### src/rtl/branch_predictor_if.sv
// Fetch/resolver-facing bus of the branch predictor: lookup request, registered
// prediction, and resolution update.
interface branch_predictor_if #(
    parameter int unsigned XLEN = 32
);
    logic            lookup_valid;
    logic [XLEN-1:0] lookup_pc;
    logic            pred_valid;
    logic            pred_hit;
    logic            pred_taken;
    logic [XLEN-1:0] pred_target;
    logic            upd_valid;
    logic [XLEN-1:0] upd_pc;
    logic            upd_taken;
    logic [XLEN-1:0] upd_target;

    modport master (
        output lookup_valid, lookup_pc,
        output upd_valid, upd_pc, upd_taken, upd_target,
        input  pred_valid, pred_hit, pred_taken, pred_target
    );

    modport slave (
        input  lookup_valid, lookup_pc,
        input  upd_valid, upd_pc, upd_taken, upd_target,
        output pred_valid, pred_hit, pred_taken, pred_target
    );
endinterface

### src/rtl/branch_predictor.sv
// Direct-mapped branch direction predictor / target buffer with 2-bit counters.
// Define BP_BYPASS_EN to forward a same-cycle matching update into the lookup.
module branch_predictor #(
    parameter int unsigned XLEN       = 32,
    parameter int unsigned INDEX_BITS = 4,
    parameter int unsigned TAG_BITS   = XLEN - INDEX_BITS - 2
) (
    input logic               clock,
    input logic               reset,
    branch_predictor_if.slave bp
);
    localparam int unsigned ENTRIES = 1 << INDEX_BITS;

    logic [ENTRIES-1:0]  valid_q;
    logic [TAG_BITS-1:0] tag_q    [ENTRIES];
    logic [XLEN-1:0]     target_q [ENTRIES];
    logic [1:0]          ctr_q    [ENTRIES];

    logic            pred_valid_q;
    logic            pred_hit_q;
    logic            pred_taken_q;
    logic [XLEN-1:0] pred_target_q;

    logic [INDEX_BITS-1:0] lk_idx;
    logic [INDEX_BITS-1:0] up_idx;
    logic [TAG_BITS-1:0]   lk_tag;
    logic [TAG_BITS-1:0]   up_tag;

    logic            up_hit;
    logic            upd_we;
    logic [XLEN-1:0] ent_target_d;
    logic [1:0]      ent_ctr_d;

    logic            rd_hit;
    logic [1:0]      rd_ctr;
    logic [XLEN-1:0] rd_target;

    logic unused_pc_bits;

    assign lk_idx = bp.lookup_pc[INDEX_BITS+1:2];
    assign lk_tag = bp.lookup_pc[XLEN-1:INDEX_BITS+2];
    assign up_idx = bp.upd_pc[INDEX_BITS+1:2];
    assign up_tag = bp.upd_pc[XLEN-1:INDEX_BITS+2];

    assign unused_pc_bits = ^{bp.lookup_pc[1:0], bp.upd_pc[1:0]};

    // Next state of the entry addressed by the update port.
    always_comb begin
        upd_we       = 1'b0;
        ent_target_d = target_q[up_idx];
        ent_ctr_d    = ctr_q[up_idx];
        up_hit       = valid_q[up_idx] && (tag_q[up_idx] == up_tag);
        if (bp.upd_valid) begin
            if (up_hit) begin
                upd_we = 1'b1;
                if (bp.upd_taken) begin
                    ent_ctr_d    = (ctr_q[up_idx] == 2'd3) ? 2'd3 : ctr_q[up_idx] + 2'd1;
                    ent_target_d = bp.upd_target;
                end else begin
                    ent_ctr_d = (ctr_q[up_idx] == 2'd0) ? 2'd0 : ctr_q[up_idx] - 2'd1;
                end
            end else if (bp.upd_taken) begin
                upd_we       = 1'b1;
                ent_ctr_d    = 2'd2;
                ent_target_d = bp.upd_target;
            end
        end
    end

    // Lookup read; pre-update contents unless forwarding is built in.
    always_comb begin
        rd_hit    = valid_q[lk_idx] && (tag_q[lk_idx] == lk_tag);
        rd_ctr    = ctr_q[lk_idx];
        rd_target = target_q[lk_idx];
`ifdef BP_BYPASS_EN
        if (upd_we && (up_idx == lk_idx) && (up_tag == lk_tag)) begin
            rd_hit    = 1'b1;
            rd_ctr    = ent_ctr_d;
            rd_target = ent_target_d;
        end
`endif
    end

    always_ff @(posedge clock) begin
        if (!reset) begin
            valid_q       <= '0;
            pred_valid_q  <= 1'b0;
            pred_hit_q    <= 1'b0;
            pred_taken_q  <= 1'b0;
            pred_target_q <= '0;
        end else begin
            pred_valid_q  <= bp.lookup_valid;
            pred_hit_q    <= bp.lookup_valid && rd_hit;
            pred_taken_q  <= bp.lookup_valid && rd_hit && rd_ctr[1];
            pred_target_q <= (bp.lookup_valid && rd_hit) ? rd_target : '0;
            if (upd_we) begin
                valid_q[up_idx] <= 1'b1;
            end
        end
    end

    // Payload arrays carry no reset; only the valid bits gate their use.
    always_ff @(posedge clock) begin
        if (reset && upd_we) begin
            tag_q[up_idx]    <= up_tag;
            target_q[up_idx] <= ent_target_d;
            ctr_q[up_idx]    <= ent_ctr_d;
        end
    end

    assign bp.pred_valid  = pred_valid_q;
    assign bp.pred_hit    = pred_hit_q;
    assign bp.pred_taken  = pred_taken_q;
    assign bp.pred_target = pred_target_q;

endmodule
### src/flat_wrapper.sv
// flat-port wrapper written by rule: the top's interface ports become plain ports
module branch_predictor_flat 
#(
    parameter int unsigned XLEN       = 32,
    parameter int unsigned INDEX_BITS = 4,
    parameter int unsigned TAG_BITS   = XLEN - INDEX_BITS - 2
)
  (clock, reset, bp_lookup_valid, bp_lookup_pc, bp_upd_valid, bp_upd_pc, bp_upd_taken, bp_upd_target, bp_pred_valid, bp_pred_hit, bp_pred_taken, bp_pred_target);
  branch_predictor_if #(.XLEN(XLEN)) bp_i ();
  input logic clock;
  input logic reset;
  input wire logic [$bits(bp_i.lookup_valid)-1:0] bp_lookup_valid;
  input wire logic [$bits(bp_i.lookup_pc)-1:0] bp_lookup_pc;
  input wire logic [$bits(bp_i.upd_valid)-1:0] bp_upd_valid;
  input wire logic [$bits(bp_i.upd_pc)-1:0] bp_upd_pc;
  input wire logic [$bits(bp_i.upd_taken)-1:0] bp_upd_taken;
  input wire logic [$bits(bp_i.upd_target)-1:0] bp_upd_target;
  output wire logic [$bits(bp_i.pred_valid)-1:0] bp_pred_valid;
  output wire logic [$bits(bp_i.pred_hit)-1:0] bp_pred_hit;
  output wire logic [$bits(bp_i.pred_taken)-1:0] bp_pred_taken;
  output wire logic [$bits(bp_i.pred_target)-1:0] bp_pred_target;
  assign bp_i.lookup_valid = bp_lookup_valid;
  assign bp_i.lookup_pc = bp_lookup_pc;
  assign bp_i.upd_valid = bp_upd_valid;
  assign bp_i.upd_pc = bp_upd_pc;
  assign bp_i.upd_taken = bp_upd_taken;
  assign bp_i.upd_target = bp_upd_target;
  assign bp_pred_valid = bp_i.pred_valid;
  assign bp_pred_hit = bp_i.pred_hit;
  assign bp_pred_taken = bp_i.pred_taken;
  assign bp_pred_target = bp_i.pred_target;
  branch_predictor #(.XLEN(XLEN), .INDEX_BITS(INDEX_BITS), .TAG_BITS(TAG_BITS)) u_core (.clock(clock), .reset(reset), .bp(bp_i));
endmodule
### config.mk
export PLATFORM = asap7
export DESIGN_NAME = branch_predictor_flat
export DESIGN_NICKNAME = d
export VERILOG_FILES = /design/src/rtl/branch_predictor_if.sv /design/src/rtl/branch_predictor.sv /design/src/flat_wrapper.sv
export SDC_FILE = /design/constraint.sdc
export NUM_CORES = 1
export LEC_CHECK = 0
export BUFFER_PORTS_ARGS = -buffer_cell BUFx2_ASAP7_75t_R
export CORE_ASPECT_RATIO = 0.5
export CORE_MARGIN = 1
export CORE_UTILIZATION = 60
export CORNER = TC
export CTS_CLUSTER_SIZE = 40
export DETAILED_ROUTE_END_ITERATION = 10
export HOLD_SLACK_MARGIN = 6.0
export PLACE_DENSITY_LB_ADDON = 0.3
export SYNTH_ARGS = -nofsm -noshare
export SYNTH_HDL_FRONTEND = slang
export SYNTH_SLANG_ARGS = --single-unit
### constraint.sdc
# times in ps, capacitances in fF
create_clock -name clock -period 1345 [get_ports clock]
set_input_delay 269 -clock clock [delete_from_list [all_inputs] [get_ports clock]]
set_output_delay 269 -clock clock [all_outputs]
set_load 0.5 [all_outputs]
; Word level (Yosys, flattened, before mapping)
; Memories as Yosys holds them, arrays and structs flattened. A register that Yosys moved wholly into a read port is not among the register bits.
; Cells that the tools add are included.
[totals]
ram_bits = 960
in_bits = 101
ff_bits = 19
out_inout_bits = 35
mem_count = 3
word_cells = 47
[classes]
magnitude_cmp = 3
n_mux = 19
reduce_logical = 10
n_bitwise = 1
n_eq_ne = 5
n_addsub = 2
[memory_table]
columns = memory, words, width, read_ports, rd_ports_with_merged_regs, wr, line_no
row1 = u_core.target_q, 16, 32, 1, 1, 1, branch_predictor.sv:16  ; logic [XLEN-1:0] target_q [ENTRIES];
row2 = u_core.tag_q, 16, 26, 2, 0, 1, branch_predictor.sv:15  ; logic [TAG_BITS-1:0] tag_q [ENTRIES];
row3 = u_core.ctr_q, 16, 2, 2, 0, 1, branch_predictor.sv:17  ; logic [1:0] ctr_q [ENTRIES];
[ops]
columns = op, count
row1 = $mux 32, 2
row2 = $eq 26x26->1, 2
row3 = $or 16x16->16, 1
row4 = $mux 2, 6
row5 = $lt 4x5->1 const B, 2
row6 = $bmux 1 s4, 2
row7 = $mux 1, 8
row8 = $logic_and 1x1->1, 6
row9 = $demux 1 s4, 1
row10 = $ge 4x1->1 const B, 1
row11 = $reduce_and 3->1, 1
row12 = $add 2x1->2 const B, 1
row13 = $eq 2x2->1 const B, 1
row14 = $logic_not 2->1, 1
row15 = $ne 2x2->1 const B, 1
row16 = $reduce_and 2->1, 1
row17 = $sub 2x1->2 const B, 1
row18 = $logic_not 1->1, 1
row19 = $ne 1x1->1 const B, 1

; Logic depth before layout (Yosys ltp)
; Gate-level depths: netlist (run 1).
[logic_depth]
ltp_word = 9
mapped_depth = 17

; Worst setup path before layout (run 1)
; Ideal clock, no wire load.
[synth_timing]
kind = input to register
start = in bp_upd_pc[2]
end = mem u_core.tag_q[6][18] (netlist bit)
path_buffers = 6
t_arrival_ps = 687.2
stages = 15
setup_slack_ps = 639.3
t_required_ps = 1326.5
cell_sequence = BUFx6f > BUFx3 > BUFx2 > OA211x2 > AO21x1 > OAI21x1 > AND5x1 > AND4x1 > AND5x1 > AO31x2 > BUFx6f > BUFx12f > BUFx6f > AO21x1 > OA21x2
[synth_via]
elab_chain_len = 8
word_cells_on_any_way = 10
[synth_rtl]
columns = element, line_no
row1 = from (decl), flat_wrapper.sv:15  ; input wire logic [$bits(bp_i.upd_pc)-1:0] bp_upd_pc;
row2 = $mem_v2 16x26 / $bmux 1 s4 (equally long branches), --
row3 = $eq 26x26->1 / $mux 1 (equally long branches), branch_predictor.sv:52  ; up_hit = valid_q[up_idx] && (tag_q[up_idx] == up_tag);
row4 = $logic_and 1x1->1, branch_predictor.sv:52
row5 = $mux 1, branch_predictor.sv:54  ; if (up_hit) begin
row6 = $mux 1, branch_predictor.sv:53  ; if (bp.upd_valid) begin
row7 = $logic_and 1x1->1, branch_predictor.sv:104  ; if (reset && upd_we) begin
row8 = $mux 1, branch_predictor.sv:104
row9 = $mux 1 (implied by the code), branch_predictor.sv:105  ; tag_q[up_idx] <= up_tag;
row10 = to (decl), branch_predictor.sv:15
; Parallel ways exist; a longest one is shown, timed or not. The select of a mux whose other input is x is not followed.

; Worst setup path in the final report (run 1)
[layout_timing]
start = in bp_upd_pc[3]
end = mem u_core.tag_q[7][1] (netlist bit)
; The elaborated chain is that of the path after synthesis.

==> metrics.yaml, run 1 <==
layout:
  finalCoreUtilization_pct: 60.4
  stdcell_count: 6499
  nets: 6283
  synthToLayoutAreaGrowth_pct: 0.223
  num_antenna_cells: 0
  drive_above_1_share_pct: 19.3
timing:
  fin_crit_sh_pct: 80.6
  post-route-min-period_ps: 1083
  worst_slew_pin_slew_ps: 405
  slew_violations: 151
  finalHoldViolCount: 0
  timing.setup.tns_ps: 0
  setup_slack_ps: 262
  setup-violations-final: 0
  relSlewSlack_pct: -26.5
  fmaxAchievable_mhz: 923
  rsz0062_at_grt: "no"
  finClkSkew_ps: 13.0
yosys:
  synth_top_area_cell: "DFFHQNx1"
  yosysWarnings: 1
  avgSynthCellArea_um2: 0.119
  yosysUniqueCellTypes: 38
  synthCells: 6548
  netlist_area_um2: 779
  yosysSeqAreaShare_pct: 37.8
  ys_top_cells_by_count: "1011 x DFFHQNx1, 1004 x AO21x1, 683 x NAND2x1"
  synth_nets: 6649
  synth_top_area_share_pct: 37.8
  synthArstFlopShare_pct: 0
  ys_ff_latch: 1011
  yosysMostFrequentCell: "DFFHQNx1"
  synthTopCellsByArea: "DFFHQNx1 38%, AO21x1 11%, OA211x2 9.8%"
  ys.flop_type: "DFFHQNx1"
floorplan:
  rows: 94
  coreArea_um2: 1290
  die_y_um: 27.5
  ioPinCount: 136
  die_w_um: 53.0
  start_util_pct: 60.3
  dieArea_um2: 1460
setup_path:
  reg2reg_to: "u_core.tag_q[7][1]"
  crit_required_ps: 1418
  reg2reg_from: "u_core.tag_q[11][20]"
  end_kind: "register"
  ff2ff_path_depth: 12
  crit_type: "primary input to register"
  startpoint: "bp_upd_pc[3]"
  worstSetupEndpoint: "u_core.tag_q[7][1]"
  cp-start-kind: "primary input"
  rrSetupSlack_ps: 635
  cp.arrival_ps: 1157
  path_max_fanout: 155
grt:
  grt-ovfl-total: 0
  grt_pass1_vias: 51000
  grt_pass1_wl_mm: 28.9
  grt_max_degree: 156
  grtUsageTotal_pct: 15.7
clock_network:
  root_buffer: "BUFx16f"
  ctsHoldBuffers: 0
  cts_tree: "done"
  cts.clk_slew.worst_paths_ps: 17
  cts_resized: 0
  numCtsBuffers: 48
  clock_latency_ps: 96
  cts_setup_buffers: 0
  ctsHtreeMaxLevel: 2
  clkSinkCount: 1011
  clockBufferDepth: 3
place:
  place_congestion: 0.593
  io_buffers: 131
  dpl.hpwl_mm: 10.8
  dp.cells: 6416
  pre_cts_slack_ps: 261
power_and_ir_drop:
  total_power_mw: 2.53
  vdd_drop_max_uv: 1660
  pwr_density_cell_nw_per_um2: 3240
  p_leak_nw: 654
min_path:
  hp-class: "register to register"
run_status:
  violations: "max-slew violations"
  status: "finished, violations left"
routing:
  post_drt_wl_per_cell_um: 3.05
  drcViolationCount: 0
  drt_iter0_drc: 1715
  via_count: 58200
  drt-vias-per-instance: 8.96
  dr.pass1.iters: 6
  wirelength_mm: 19.8
  ant_nets: 0
job:
  drv_cap: 0
-- kinds of logic (layout without fill, tap and decap cells) --
group	Yosys count	count (layout)	synth area share, %
xor gates and xnor gates	24	24	0.494
and+or+nand+nor	2207	2207	25.1
buffers and inverters	1305	972	10.3
DFF	1011	1011	37.8
AOI/OAI and AO/OA	2001	2001	26.3
-- flip-flops by register name, indices dropped and copies added (netlist names) --
name / cells
u_core.valid_q: 16
u_core.bp.pred_taken: 1
u_core.ctr_q: 32
u_core.target_q: 512
u_core.bp.pred_target: 32
u_core.bp.pred_hit: 1
u_core.bp.pred_valid: 1
u_core.tag_q: 416
-- cell usage in the layout (no fill, tap or decap), types with 19 or more instances in the layout --
master,netlist,routed
OA211x2,652,652
OR4x1,38,38
XNOR2x2,19,19
AO21x1,1004,1004
BUFx24,0,46
AND2x2,46,46
INVx1,679,675
NAND2x1,683,683
OA21x2,144,144
OR3x1,276,276
BUFx3,64,65
NOR2x1,604,604
AOI21x1,112,112
OAI21x1,41,41
BUFx2,516,132
DFFHQNx1,1011,1011
AND3x1,494,494
AND4x1,32,32
-- metrics by stage --
step	hold slack [ps]	cell area, um^2
global route	53.1	781
CTS	52.5	781
detailed placement	52.4	755
finish	52.1	781
global placement	51.9	755
floorplan	50.7	779
-- worst min-delay path by stage --
stage                                   end  cells after the start              start  slack (ps)
final                     u_core.valid_q[9]                      1  u_core.valid_q[9]          52
after global placement    u_core.valid_q[9]                      1  u_core.valid_q[9]          52
after detailed placement  u_core.valid_q[3]                      1  u_core.valid_q[3]          52
after floorplan           u_core.valid_q[0]                      1  u_core.valid_q[0]          51
after CTS                 u_core.valid_q[3]                      1  u_core.valid_q[3]          53
after global routing      u_core.valid_q[9]                      1  u_core.valid_q[9]          53
-- layout make-up --
cell class / count / area, um^2
fill: 6616 / 512
multi-input combinational: 4232 / 404
sequential: 1011 / 295
inverter: 679 / 29.8
clock buffer: 72 / 24.6
timing repair buffer: 210 / 17.9
tap: 284 / 8.28
clock inverter: 11 / 1.24
-- where the power goes --
group | leakage [nW] | internal (mW) | total (mW) | switching [mW]
combinational | 386 | 0.303 | 0.556 | 0.252
sequential | 227 | 1.13 | 1.25 | 0.114
clock | 40.5 | 0.410 | 0.723 | 0.313
total | 654 | 1.85 | 2.53 | 0.679
-- routing by layer --
metal | up-vias | track usage (%) | wire length [um]
M7 | - | 0.0381 | 10
M2 | 31200 | 36.7 | 6390
M6 | 9 | 0 | 12
M4 | 517 | 4.36 | 3200
M3 | 5182 | 32.0 | 9470
M5 | 21 | 3.50 | 717
M1 | 21300 | - | -
-- critical path, stage by stage --
cell,delay [ps]
BUFx2,47
INVx2,101
AND2x2,103
OA211x2,70
OR4x1,45
XNOR2x2,34
AO31x2,25
AND4x1,46
AO31x2,94
BUFx6f,62
BUFx10,43
AND3x1,58
AO21x1,18
Power figures use the tool's default switching activity.
==> run 2, diff against run 1 <==
--- a/config.mk
+++ b/config.mk
@@ -8,7 +8,7 @@
 export BUFFER_PORTS_ARGS = -buffer_cell BUFx2_ASAP7_75t_R
 export CORE_ASPECT_RATIO = 0.5
 export CORE_MARGIN = 1
-export CORE_UTILIZATION = 60
+export CORE_UTILIZATION = 57
 export CORNER = TC
 export CTS_CLUSTER_SIZE = 40
 export DETAILED_ROUTE_END_ITERATION = 10
==> constraint.sdc (replaced) <==
# times in ps, capacitances in fF
create_clock -name clock -period 950 [get_ports clock]
set_input_delay 190 -clock clock [delete_from_list [all_inputs] [get_ports clock]]
set_output_delay 190 -clock clock [all_outputs]
set_load 0.5 [all_outputs]
==> metrics.yaml, run 2 (synthesis results as in run 1) <==
floorplan:
  dieArea_um2: 1530
  start_util_pct: 57.5
  coreArea_um2: 1350
  die_y_um: 28.1
  die_w_um: 54.3
  rows: 96
  ioPinCount: 136
min_path:
  hp-class: "register to register"
  min_to: "u_core.valid_q[14]"
  hp-start: "u_core.valid_q[14]"
  holdPathStages: 1
routing:
  wl_m2_mm: 6.69
  route.m3.wl_mm: 9.73
  dr_wl_m4_mm: 3.11
  post_drt_wl_per_cell_um: 3.10
  drcViolationCount: 0
  via_count: 58700
  drt-vias-per-instance: 8.96
  ant_nets: 0
  drt_iter0_drc: 1573
  dr.pass1.iters: 6
  wirelength_mm: 20.3
run_status:
  violations: "max-slew violations"
  status: "finished, violations left"
layout:
  fin_area_um2: 789
  mostFrequentLayoutCell: "DFFHQNx1"
  drive_above_1_share_pct: 19.9
  nFillCells: 6834
  synthToLayoutAreaGrowth_pct: 1.34
  ff_latch_area_um2: 295
  final_cell_mix: "1011 x DFFHQNx1, 1004 x AO21x1, 683 x NAND2x1"
  num_antenna_cells: 0
  stdcell_count: 6547
  finalCoreUtilization_pct: 58.3
  multi_input_area_um2: 404
  nets: 6319
  largest_register: "u_core.target_q"
  top_regs: "u_core.target_q (512), u_core.tag_q (416)"
  largest_reg_flops: 512
place:
  dp.cells: 6458
  place_area_um2: 760
  place_congestion: 0.605
  dpl.hpwl_mm: 11.7
  pre_cts_slack_ps: 124
  io_buffers: 131
clock_network:
  clock_latency_ps: 97
  clockBufferDepth: 3
  cts_resized: 0
  ctsHoldBuffers: 0
  ctsHtreeMaxLevel: 2
  clkSinkCount: 1011
  cts.clk_slew.worst_paths_ps: 19
  root_buffer: "BUFx16f"
  cts_tree: "done"
  numCtsBuffers: 48
  cts_setup_buffers: 0
timing:
  fin_crit_sh_pct: 83.7
  setup_slack_ps: 155
  timing.setup.tns_ps: 0
  rsz0062_at_grt: "no"
  post-route-min-period_ps: 795
  finalHoldViolCount: 0
  whs_ps: 52.3
  finClkSkew_ps: 13.3
  slew_violations: 65
  worst_slew_pin_slew_ps: 354
  fmaxAchievable_mhz: 1260
  relSlewSlack_pct: -10.8
  setup-violations-final: 0
power_and_ir_drop:
  total_power_mw: 3.66
  vdd_drop_max_uv: 1930
  p_leak_nw: 668
  pwr_density_cell_nw_per_um2: 4630
grt:
  grtUsagem4_pct: 3.89
  grt-ovfl-total: 0
  grt_pass1_vias: 51100
  m2_usage_pct: 35.5
  top_usage_layer: "M2"
  grt_max_degree: 137
  grt_pass1_wl_mm: 29.4
  grtUsagem3_pct: 31.4
  grtUsageTotal_pct: 15.2
setup_path:
  path_max_fanout: 101
  ff2ff_path_depth: 11
  cp.arrival_ps: 878
  path_cells: "BUFx8 > BUFx10 > OA211x2 > OR3x1 > AO221x1 > OA31x2 > AOI211x1 > AND4x1 > AO31x2 > BUFx6f > NAND2x2 > OA21x2"
  end_kind: "register"
  slowest_stage: "OA211x2"
  startpoint: "bp_upd_pc[2]"
  crit_required_ps: 1033
  rrSetupSlack_ps: 377
  reg2reg_to: "u_core.tag_q[12][1]"
  cpPeakStageDelay_ps: 89
  reg2reg_from: "u_core.tag_q[13][10]"
  cp-start-kind: "primary input"
  crit_type: "primary input to register"
job:
  drv_cap: 0
[run 2: cell types whose count changed in the layout (fill, tap and decap cells not counted), sizes merged]
cell	change
BUF	+45
CKINVDC	+3
INV	-6
[run 2: power breakdown]
group	switching [mW]	leakage [nW]	total, mW	internal (mW)
Combinational	0.360	396	0.792	0.432
Clock	0.454	45.0	1.10	0.644
Sequential	0.161	227	1.77	1.61
[run 2: worst max-delay path by stage]
stage / to / slack, ps / depth (start not counted)
after floorplan: u_core.tag_q[6][18] / 323 / 15
after global placement: u_core.tag_q[12][15] / 125 / 13
after detailed placement: u_core.tag_q[12][13] / 124 / 13
after CTS: u_core.tag_q[12][1] / 229 / 13
after global routing: u_core.tag_q[12][16] / 182 / 12
final: u_core.tag_q[12][1] / 155 / 12
[run 2: metal layers]
metal	part of all wire [%]	up-vias
M2	33	31800
M4	15	482
M5	3.6	2
M3	48	4977
M1	-	21400
M7	0	-
M6	0.015	0
[run 2: area by class of cell]
type,instances,area share [%]
inverter,679,3.78
timing repair buffer,246,2.93
tap,290,1.07
multi-input combinational,4232,51.2
clock inverter,8,0.222
clock buffer,81,3.47
sequential,1011,37.3
[run 2: worst max-delay path: cells and delay by family]
| family | cells | cell delay, ps |
|---|---|---|
| compound gates | 6 | 294 |
| buf+inv | 3 | 118 |
| simple gates | 3 | 146 |
==> run 3, diff against run 2 <==
==> constraint.sdc (replaced) <==
# times in ps, capacitances in fF
create_clock -name clock -period 670 [get_ports clock]
set_input_delay 134 -clock clock [delete_from_list [all_inputs] [get_ports clock]]
set_output_delay 134 -clock clock [all_outputs]
set_load 0.5 [all_outputs]
==> metrics.yaml, run 3 (synthesis results as in run 1) <==
clock_network:
  root_buffer: "BUFx16f"
  ctsHtreeMaxLevel: 2
  clock_latency_ps: 95
  cts_setup_buffers: 0
  cts_resized: 0
  clockBufferDepth: 3
  numCtsBuffers: 48
  cts_tree: "done"
  cts.clk_slew.worst_paths_ps: 19
  clkSinkCount: 1011
  ctsHoldBuffers: 0
layout:
  mostFrequentLayoutCell: "DFFHQNx1"
  drive_above_1_share_pct: 21.2
  ff_latch_area_um2: 295
  final_cell_mix: "1011 x DFFHQNx1, 1004 x AO21x1, 683 x NAND2x1"
  largest_register: "u_core.target_q"
  nFillCells: 6826
  fin_area_um2: 800
  stdcell_count: 6654
  finalCoreUtilization_pct: 59.1
  largest_reg_flops: 512
  synthToLayoutAreaGrowth_pct: 2.67
  num_antenna_cells: 0
  multi_input_area_um2: 404
  top_regs: "u_core.target_q (512), u_core.tag_q (416)"
  nets: 6429
floorplan:
  start_util_pct: 57.5
  coreArea_um2: 1350
  die_w_um: 54.3
  rows: 96
  ioPinCount: 136
  die_y_um: 28.1
  dieArea_um2: 1530
routing:
  drcViolationCount: 0
  drt-vias-per-instance: 8.85
  ant_nets: 0
  dr_wl_m4_mm: 3.23
  wirelength_mm: 20.2
  wl_m2_mm: 6.64
  post_drt_wl_per_cell_um: 3.04
  via_count: 58900
  route.m3.wl_mm: 9.68
  dr.pass1.iters: 4
  drt_iter0_drc: 1851
timing:
  setup-violations-final: 0
  fin_crit_sh_pct: 87.7
  finalHoldViolCount: 0
  worst_slew_pin_slew_ps: 315
  setup_slack_ps: 82.2
  finClkSkew_ps: 12.1
  whs_ps: 52.2
  timing.setup.tns_ps: 0
  slew_violations: 0
  relSlewSlack_pct: 1.48
  fmaxAchievable_mhz: 1700
  rsz0062_at_grt: "no"
  post-route-min-period_ps: 588
place:
  place_area_um2: 774
  dp.cells: 6568
  place_congestion: 0.617
  pre_cts_slack_ps: 18.3
  io_buffers: 131
  dpl.hpwl_mm: 12.7
min_path:
  hp-start: "u_core.valid_q[9]"
  min_to: "u_core.valid_q[9]"
  holdPathStages: 1
  hp-class: "register to register"
grt:
  grt-ovfl-total: 0
  grt_pass1_wl_mm: 29.6
  grtUsageTotal_pct: 15.3
  grt_pass1_vias: 51700
  grt_max_degree: 131
power_and_ir_drop:
  total_power_mw: 5.10
  vdd_drop_max_uv: 3230
  pwr_density_cell_nw_per_um2: 6380
  p_leak_nw: 689
setup_path:
  end_kind: "register"
  crit_required_ps: 751
  ff2ff_path_depth: 13
  crit_type: "primary input to register"
  rrSetupSlack_ps: 167
  cp-start-kind: "primary input"
  cp.arrival_ps: 669
  path_max_fanout: 20
  reg2reg_from: "u_core.tag_q[7][20]"
  startpoint: "bp_upd_pc[3]"
  reg2reg_to: "u_core.tag_q[14][5]"
run_status:
  status: "finished clean"
job:
  drv_cap: 0
## run 3: changes by cell type in the layout (fill, tap and decap cells not counted), moves of 2 or more
cell        before  now
CKINVDCx12       3    1
INVx5            0    2
BUFx24          50   46
BUFx2          129  131
BUFx3           66  129
BUFx6f          44   81
BUFx10          16   23
## run 3: worst max-delay path by stage
| stage | end | cells past startpoint |
|---|---|---|
| after floorplan | u_core.tag_q[6][18] | 15 |
| after global placement | u_core.bp.pred_target[1] | 13 |
| after detailed placement | u_core.tag_q[13][9] | 14 |
| after CTS | u_core.tag_q[14][17] | 16 |
| after global routing | u_core.bp.pred_target[25] | 13 |
| final | u_core.tag_q[14][15] | 15 |
## run 3: layout make-up
class / instances / share of cell area (%)
clock buffers: 75 / 3.07
clock inverters: 11 / 0.191
inverters: 679 / 3.73
multi-input cells: 4232 / 50.5
flip-flops and latches: 1011 / 36.9
well taps: 290 / 1.06
repair buffers: 356 / 4.57
## run 3: power by group
group	switching (mW)	internal (mW)	leakage, nW
Sequential	0.230	2.28	227
Combinational	0.515	0.622	421
Clock	0.635	0.819	40.5
Total	1.38	3.72	689
## run 3: layer usage
metal  up-vias  global-route usage (%)  part of all wire, %
M5          10                    3.13                  3.4
M2       31800                    35.6                   33
M7           -                       0                    0
M1       21600                       -                    -
M4         467                    4.40                   16
M3        4981                    31.4                   48
M6           0                       0                0.040
## run 3: worst max-delay path: stages
cell     delay [ps]
BUFx2            28
AND2x2           54
BUFx6f           35
OA211x2          39
AO21x1           27
OAI21x1          18
AND4x1           41
AND4x1           46
AND5x1           47
AO31x2           36
BUFx6f           31
BUFx6f           28
NAND2x2          12
BUFx6f           36
AO21x1           29
